File: config.mk
export PLATFORM = ihp-sg13g2
export DESIGN_NAME = keypad_scan_ctrl_flat
export DESIGN_NICKNAME = d
export VERILOG_FILES = /design/src/rtl/keypad_scan_ctrl_if.sv /design/src/rtl/keypad_scan_ctrl.sv /design/src/flat_wrapper.sv
export SDC_FILE = /design/constraint.sdc
export NUM_CORES = 1
export LEC_CHECK = 0
export BUFFER_PORTS_ARGS = -buffer_cell sg13g2_buf_1
export CAP_MARGIN = 20
export CORE_ASPECT_RATIO = 1.4
export CORE_MARGIN = 17
export CORE_UTILIZATION = 63
export DETAILED_ROUTE_END_ITERATION = 12
export PLACE_DENSITY_LB_ADDON = 0.12
export SLEW_MARGIN = 20
export SYNTH_ARGS = -nofsm -noshare
export SYNTH_HDL_FRONTEND = slang
export SYNTH_SLANG_ARGS = --single-unit
File: constraint.sdc
create_clock -name Clock -period 2.82 [get_ports Clock]
set_input_delay 0.564 -clock Clock [delete_from_list [all_inputs] [get_ports Clock]]
set_output_delay 0.564 -clock Clock [all_outputs]
set_load 0.05 [all_outputs]
File: src/rtl/keypad_scan_ctrl_if.sv
`default_nettype none
// ============================================================================
// Module      : keypad_scan_ctrl_if
// Description : Key report handshake between the keypad scan controller
//               (master) and the code-entry logic (slave).
// Revision    : 1.0 - initial release
// ============================================================================
interface keypad_scan_ctrl_if;
  logic [3:0] KeyCode;
  logic       KeyValid;
  logic       KeyAck;
  logic       Busy;

  modport master (
    output KeyCode,
    output KeyValid,
    output Busy,
    input  KeyAck
  );

  modport slave (
    input  KeyCode,
    input  KeyValid,
    input  Busy,
    output KeyAck
  );
endinterface
`default_nettype wire

File: src/rtl/keypad_scan_ctrl.sv
`default_nettype none
// ============================================================================
// Module      : keypad_scan_ctrl
// Description : 4x4 matrix keypad scanner. Walks an active-low column strobe,
//               debounces a single-key row pattern over consecutive scan
//               ticks and reports each press once over a valid/ack handshake.
// Revision    : 1.0 - initial release
// ============================================================================
module keypad_scan_ctrl #(
  parameter int TICK_DIV = 50000,
  parameter int DEB_LEN  = 4
) (
  input  wire logic          Clock,
  input  wire logic          Resetn,
  input  wire logic [3:0]    Row,
  output logic [3:0]         Col,
  keypad_scan_ctrl_if.master key
);

  localparam int                  c_TICK_W    = $clog2(TICK_DIV);
  localparam logic [c_TICK_W-1:0] c_TICK_LAST = c_TICK_W'(TICK_DIV - 1);
  localparam int                  c_CNT_W     = $clog2(DEB_LEN + 1);
  localparam logic [c_CNT_W-1:0]  c_DEB_MAX   = c_CNT_W'(DEB_LEN);
  localparam logic [c_CNT_W-1:0]  c_CNT_ONE   = c_CNT_W'(1);

  typedef enum logic [1:0] {
    ST_SCAN     = 2'd0,
    ST_DEBOUNCE = 2'd1,
    ST_HOLD     = 2'd2,
    ST_RELEASE  = 2'd3
  } state_t;

  logic [3:0]          r_row_meta;
  logic [3:0]          r_rs;
  logic [c_TICK_W-1:0] r_tick_cnt;
  logic                w_tick;

  state_t              r_state,     w_state_nx;
  logic [1:0]          r_col_idx,   w_col_nx;
  logic [c_CNT_W-1:0]  r_cnt,       w_cnt_nx;
  logic [c_CNT_W-1:0]  w_cnt_inc;
  logic [1:0]          r_row_idx,   w_row_idx_nx;
  logic [3:0]          r_key_code,  w_code_nx;
  logic                r_key_valid, w_valid_nx;

  logic                w_row_ok;
  logic [1:0]          w_row_idx;

  // Two-flop synchroniser for the asynchronous row pins (idle level is all-ones)
  always_ff @(posedge Clock or negedge Resetn) begin
    if (!Resetn) begin
      r_row_meta <= 4'hF;
      r_rs       <= 4'hF;
    end else begin
      r_row_meta <= Row;
      r_rs       <= r_row_meta;
    end
  end

  // Free-running scan tick divider
  always_ff @(posedge Clock or negedge Resetn) begin
    if (!Resetn) begin
      r_tick_cnt <= '0;
    end else if (r_tick_cnt == c_TICK_LAST) begin
      r_tick_cnt <= '0;
    end else begin
      r_tick_cnt <= r_tick_cnt + c_TICK_W'(1);
    end
  end

  assign w_tick = (r_tick_cnt == c_TICK_LAST);

  // Only a single low row is a usable key; ghosting/multi-key reads as no key
  always_comb begin
    w_row_ok  = 1'b1;
    w_row_idx = 2'd0;
    case (r_rs)
      4'b1110: w_row_idx = 2'd0;
      4'b1101: w_row_idx = 2'd1;
      4'b1011: w_row_idx = 2'd2;
      4'b0111: w_row_idx = 2'd3;
      default: w_row_ok  = 1'b0;
    endcase
  end

  // Controller state and report registers
  always_ff @(posedge Clock or negedge Resetn) begin
    if (!Resetn) begin
      r_state     <= ST_SCAN;
      r_col_idx   <= 2'd0;
      r_cnt       <= '0;
      r_row_idx   <= 2'd0;
      r_key_code  <= 4'd0;
      r_key_valid <= 1'b0;
    end else begin
      r_state     <= w_state_nx;
      r_col_idx   <= w_col_nx;
      r_cnt       <= w_cnt_nx;
      r_row_idx   <= w_row_idx_nx;
      r_key_code  <= w_code_nx;
      r_key_valid <= w_valid_nx;
    end
  end

  // Next-state logic: everything except the ack in HOLD advances on ticks only
  always_comb begin
    w_state_nx   = r_state;
    w_col_nx     = r_col_idx;
    w_cnt_nx     = r_cnt;
    w_row_idx_nx = r_row_idx;
    w_code_nx    = r_key_code;
    w_valid_nx   = r_key_valid;
    // Counter saturates so it can never wrap back into a false match
    w_cnt_inc    = (r_cnt == c_DEB_MAX) ? r_cnt : r_cnt + c_CNT_ONE;

    case (r_state)
      ST_SCAN: begin
        if (w_tick) begin
          if (w_row_ok) begin
            w_row_idx_nx = w_row_idx;
            w_cnt_nx     = c_CNT_ONE;
            if (DEB_LEN == 1) begin
              w_code_nx  = {w_row_idx, r_col_idx};
              w_valid_nx = 1'b1;
              w_state_nx = ST_HOLD;
            end else begin
              w_state_nx = ST_DEBOUNCE;
            end
          end else begin
            w_col_nx = r_col_idx + 2'd1;
          end
        end
      end

      ST_DEBOUNCE: begin
        if (w_tick) begin
          if (w_row_ok && (w_row_idx == r_row_idx)) begin
            w_cnt_nx = w_cnt_inc;
            if (w_cnt_inc == c_DEB_MAX) begin
              w_code_nx  = {r_row_idx, r_col_idx};
              w_valid_nx = 1'b1;
              w_state_nx = ST_HOLD;
            end
          end else begin
            // Retry the same column on the next tick rather than moving on
            w_cnt_nx   = '0;
            w_state_nx = ST_SCAN;
          end
        end
      end

      ST_HOLD: begin
        if (r_key_valid && key.KeyAck) begin
          w_valid_nx = 1'b0;
          w_cnt_nx   = '0;
          w_state_nx = ST_RELEASE;
        end
      end

      ST_RELEASE: begin
        if (w_tick) begin
          if (r_rs == 4'hF) begin
            w_cnt_nx = w_cnt_inc;
            if (w_cnt_inc == c_DEB_MAX) begin
              w_cnt_nx   = '0;
              w_col_nx   = r_col_idx + 2'd1;
              w_state_nx = ST_SCAN;
            end
          end else begin
            w_cnt_nx = '0;
          end
        end
      end

      default: begin
        w_state_nx = ST_SCAN;
      end
    endcase
  end

  assign Col          = ~(4'b0001 << r_col_idx);
  assign key.KeyCode  = r_key_code;
  assign key.KeyValid = r_key_valid;
  assign key.Busy     = (r_state != ST_SCAN);

endmodule
`default_nettype wire

File: src/flat_wrapper.sv
// flat-port wrapper written by rule: the top's interface ports become plain ports
module keypad_scan_ctrl_flat 
#(
  parameter int TICK_DIV = 50000,
  parameter int DEB_LEN  = 4
)
  (Clock, Resetn, Row, Col, key_KeyCode, key_KeyValid, key_Busy, key_KeyAck);
  keypad_scan_ctrl_if key_i ();
  input  wire logic Clock;
  input  wire logic Resetn;
  input  wire logic [3:0] Row;
  output logic [3:0] Col;
  output wire logic [$bits(key_i.KeyCode)-1:0] key_KeyCode;
  output wire logic [$bits(key_i.KeyValid)-1:0] key_KeyValid;
  output wire logic [$bits(key_i.Busy)-1:0] key_Busy;
  input wire logic [$bits(key_i.KeyAck)-1:0] key_KeyAck;
  assign key_KeyCode = key_i.KeyCode;
  assign key_KeyValid = key_i.KeyValid;
  assign key_Busy = key_i.Busy;
  assign key_i.KeyAck = key_KeyAck;
  keypad_scan_ctrl #(.TICK_DIV(TICK_DIV), .DEB_LEN(DEB_LEN)) u_core (.Clock(Clock), .Resetn(Resetn), .Row(Row), .Col(Col), .key(key_i));
endmodule
---- After elaboration in Yosys (flattened, before gate mapping) ----
Cells that the tools add are included.
word-level totals
  word-level logic and storage cells ...... 84
  register bits ........................... 38
operators by class
  bitwise gates (word level) .............. 1
  reduce and logical (&&, ||, !) cells .... 13
  eq/ne operators ......................... 23
  mux-type cells .......................... 34
  $add $sub $neg .......................... 3
  shifts and indexed selects .............. 1
operator list
  cell                     count
  $mux W2                  14
  $mux W3                  9
  $ne A2 B1 Y1 const B     9
  $add A16 B1 Y16 const B  1
  $eq A16 B16 Y1 const B   1
  $eq A4 B4 Y1 const B     4
  $mux W16                 1
  $pmux W3 S4              1
  $reduce_and A5 Y1        2
  $pmux W2 S4              1
  $reduce_and A8 Y1        1
  $eq A3 B3 Y1 const B     2
  $pmux W2 S3              1
  $reduce_and A6 Y1        1
  $reduce_bool A2 Y1       3
  $mux W1                  5
  $eq A2 B2 Y1 const B     2
  $eq A4 B3 Y1 const B     1
  $not A4 Y4               1
  $pmux W2 S2              1
  $reduce_and A4 Y1        1
  $reduce_or A4 Y1         1
  $shl A1 B2 Y4 const A    1
  $add A3 B1 Y3 const B    1
  other kinds (9)          10

---- Depth between registers and ports, before layout ----
  word-level depth ........................ 7
  depth in mapped cells ................... 7
  mapped depth without buffers ............ 6

---- Worst setup path before layout ----
Ideal clock, no wire load.
  path type ............................... input-to-reg
  from .................................... input key_KeyAck
  to ...................................... register u_core.r_cnt[2]
  slack ................................... 1.495 ns
  buffers on the path ..................... 0
  setup time .............................. 0.119 ns
  stages .................................. 4
  required time ........................... 2.701 ns
  arrival ................................. 1.206 ns
  path through ............................ nand4_1 a22oi_1 mux2_1 a21o_1
on the way
  word-level cells in the longest chain between the ends .. 3
ends and longest elaborated chain
  element                             RTL line                 source
  from (decl)                         flat_wrapper.sv:16       input wire logic [$bits(key_i.KeyAck)-1:0] key_KeyAck;
  $logic_and A1 B1 Y1                 keypad_scan_ctrl.sv:153  if (r_key_valid && key.KeyAck) begin
  $ne A2 B1 Y1 (no source line)       --
  $reduce_and A5 Y1 (no source line)  --
  to (signal assigned)                keypad_scan_ctrl.sv:98   r_cnt <= w_cnt_nx;
  to (decl)                           keypad_scan_ctrl.sv:40   logic [c_CNT_W-1:0] r_cnt, w_cnt_nx;
No other way between the ends.
A chain may end at the register's enable or synchronous reset.

---- Worst setup path after layout ----
  from .................................... register u_core.r_tick_cnt[0]
  to ...................................... register u_core.r_cnt[2]
on the way
  word-level cells in the longest chain between the ends .. 3
  elaborated cells on any way between the ends .. 5
  those cells by class .................... eq/ne: 4; reduce/logical: 1
ends and longest elaborated chain
  element                               RTL line                source
  from (decl)                           keypad_scan_ctrl.sv:35  logic [c_TICK_W-1:0] r_tick_cnt;
  from (signal assigned)                keypad_scan_ctrl.sv:67  r_tick_cnt <= r_tick_cnt + c_TICK_W'(1);
  $eq A16 B16 Y1 *                      keypad_scan_ctrl.sv:71  assign w_tick = (r_tick_cnt == c_TICK_LAST);
  $ne A2 B1 Y1 (no source line)         --
  $reduce_and A5 Y1 (no source line) *  --
Every way passes the cells marked *; elsewhere a longest branch is shown, timed or not.

==> flow_summary_export.csv <==
group,metric,value,unit
yosys,yosysSeqAreaShare,54.75,%
global_route,grt_pass1_wl,8330,um
yosys,synthTopCellsByArea,"dfrbpq_1, xnor2_1, mux2_1",
yosys,synth.avg_cell_area,17.99,um^2
global_route,grt_overflow,0,
yosys,ys_types,28,
power_and_ir_drop,p_leak,110.1,nW
power_and_ir_drop,combPwrFrac,5.5,%
routing,first_pass_iters,4,
timing,min_period,1581,ps
clocking,cts_root_buf,"buf_4",
setup_path,crit_type,"flip-flop to flip-flop",
routing,drc,0,
clocking,insertion_delay,220,ps
timing,fmax,0.6325,GHz
setup_path,cp_data_arrival_time,1680,ps
clocking,htreeDepth,3,
timing,hold_viol_final,0,
cells_and_area,multi_input_area,1393,um^2
setup_path,cp-end-kind,"flip-flop",
floorplan,fp.dieH,120.9,um
timing,worst_slew_pin_slew,387.0,ps
floorplan,row_count,22,
worst_hold_path,hp-class,"flip-flop to flip-flop",
power_and_ir_drop,power,0.001062,W
floorplan,start_util,66.55,%
global_route,grt_max_degree,9,
cells_and_area,seq_area,1862,um^2
timing,setup_viol,0,
placement,preCtsSetupSlack,1241,ps
setup_path,cp_cell_sequence,"and4_1 -> nand4_1 -> a22oi_1 -> mux2_1 -> a21o_1",
timing,fanout_violations,0,
power_and_ir_drop,p_clk_share,21.9,%
clocking,post-cts-setup-buffers,0,
power_and_ir_drop,net-switching-power,0.0001724,W
setup_path,crit_path_max_fanout,8,
routing,routed_wl,4734,um
clocking,post_cts_resized,0,
power_and_ir_drop,swShare,16.24,%
floorplan,die-area,11620,um^2
cells_and_area,nFillCells,226,
cells_and_area,drive_above_1_share,5.963,%
routing,via_per_inst,6.422,
floorplan,ios,17,
global_route,grt.total_usage,6.654,%
yosys,syn_inst,189,
routing,ant_nets,0,
cells_and_area,area_growth,7.417,%
clocking,cts_buffer_depth,2,
setup_path,slowest_delay,370,ps
cells_and_area,fin_nets,225,
setup_path,worstPathRequired,2920,ps
yosys,synth-seq-cells,38,
timing,final.setup.tns,0,ps
clocking,holdBufCountCts,0,
power_and_ir_drop,power_density,290.6,nW/um^2
clocking,clk_pin_slew,40,ps
floorplan,num_tap_cells,0,
power_and_ir_drop,pwr-share-seq,72.6,%
placement,routabilityCongestion,0.4588,
timing,rsz0062_at_grt,"no",
timing,relSlewSlack,84.57,%
timing,maxSlewViolCount,0,
yosys,synth_common_cells,"dfrbpq_1, nand2_1, inv_1",
timing,setup_slack,1239,ps
routing,wl_per_cell,21.72,um
routing,vias,1400,
timing,skew,6.196,ps
timing,fin_crit_sh,56.06,%
clocking,cts_tree,"done",
yosys,synth_top_flop_cell,"dfrbpq_1",
cells_and_area,diodes,0,
global_route,grt_pass1_vias,1408,
placement,hpwl,3638,um
routing,drt-initial-drc-count,122,
yosys,yosysWarnings,1,
yosys,yosysTopAreaCell,"dfrbpq_1",
setup_path,start_kind,"flip-flop",
yosys,netlist_area,3400,um^2
run_status,status,"completed",
yosys,synth_top_area_share,54.75,%
placement,numPortBuffers,16,
global_route,antenna_found_initial,0,
flow_run,drv_cap,0,
power_and_ir_drop,intPower,0.0008890,W
clocking,numCtsBuffers,9,
setup_path,cp_slowest_cell,"nand4_1",
yosys,yosysMostFrequentCell,"dfrbpq_1",
floorplan,die_w,96.09,um
clocking,clock_sinks,38,
yosys,synth_nets,196,
floorplan,coreArea,5109,um^2
power_and_ir_drop,ir_worst_vdd,1.821,mV
[critical path, delay by kind of cell (launching register included)]
kind | cells | cell delay [ps]
DFF | 1 | 230
AOI/OAI and AO/OA | 2 | 390
muxes | 1 | 210
and+or+nand+nor | 2 | 620
[layout by cell type, fill, tap and decap left out]
| cell type | instances |
|---|---|
| dfrbpq_1 | 38 |
| buf_1 | 23 |
| inv_1 | 17 |
| nand2_1 | 16 |
| nor2_1 | 14 |
| xnor2_1 | 12 |
| nand3_1 | 9 |
| buf_4 | 9 |
| nand4_1 | 8 |
| nor3_1 | 8 |
| o21ai_1 | 8 |
| nand2b_1 | 7 |
| mux2_1 | 7 |
| and4_1 | 5 |
| xor2_1 | 5 |
| nand3b_1 | 5 |
| a21oi_1 | 5 |
| nor2b_1 | 4 |
| a221oi_1 | 4 |
| and2_1 | 3 |
| a21o_1 | 3 |
| or2_1 | 2 |
| a22oi_1 | 2 |
| and2_2 | 1 |
| nor2_2 | 1 |
| nor4_2 | 1 |
| inv_2 | 1 |
[metrics by stage]
stage               utilization (%)  area [um^2]  cells  hold WS [ps]
floorplan                         -         3400    189         183.6
global placement              68.71         3511    207         188.4
detailed placement            68.71         3511    207         190.2
CTS                           71.48         3652    218         200.5
global route                  71.48         3652    218         204.9
finish                        71.48         3652    218         197.9
[metal layers]
metal | routed length (um) | global-route usage [%] | up-vias
Metal3 | 1967 | 9.365 | 54
Metal4 | 292 | 0.1328 | 0
Metal2 | 2474 | 18.55 | 610
Metal5 | 0 | 0 | -
Metal1 | - | - | 736
[cell type report]
cell class,instances,area share (%)
clock buffer,9,3.577
inverter,16,2.434
timing repair buffer,23,4.570
sequential,38,50.97
multi-input combinational,130,38.15
clock inverter,2,0.2981
[final timing paths]
check | from | to | slack [ps] | cells past startpoint
worst max-delay path | u_core.r_tick_cnt[0] | u_core.r_cnt[2] | 1240 | 5
worst min register to register | u_core.r_row_meta[2] | u_core.r_rs[2] | 200 | 0
worst max register to register | u_core.r_tick_cnt[0] | u_core.r_cnt[2] | 1240 | 5
worst min-delay path | u_core.r_row_meta[2] | u_core.r_rs[2] | 200 | 0
min in group asynchronous | Resetn | u_core.r_tick_cnt[5] | 550 | 1
max in group asynchronous | Resetn | u_core.r_cnt[1] | 1500 | 4
[cell families after synthesis]
group / after synthesis / share of synthesized area [%]
AND/OR/NAND/NOR: 84 / 23.05
XOR/XNOR: 17 / 7.257
multiplexers: 7 / 3.735
buffers and inverters: 21 / 4.269
flip-flops: 38 / 54.75
AO/OA/AOI/OAI: 22 / 6.935
[flip-flops by register name (all words and copies together) (netlist names)]
signal	cells
u_core.r_tick_cnt	16
u_core.r_row_meta	4
u_core.r_row_idx	2
u_core.r_col_idx	2
u_core.key.KeyCode	4
u_core.r_cnt	3
u_core.r_state	2
u_core.key.KeyValid	1
u_core.r_rs	4
[power by group through the flow]
stage	Clock, W	Combinational [W]	Sequential, W
detailed placement	0	0.0000580	0.000779
global placement	0	0.0000561	0.000776
CTS	0.000240	0.0000580	0.000771
finish	0.000232	0.0000581	0.000771
floorplan	0	0.0000338	0.000778
global route	0.000264	0.0000650	0.000774
Note: power is estimated with default switching activity, not from simulation.
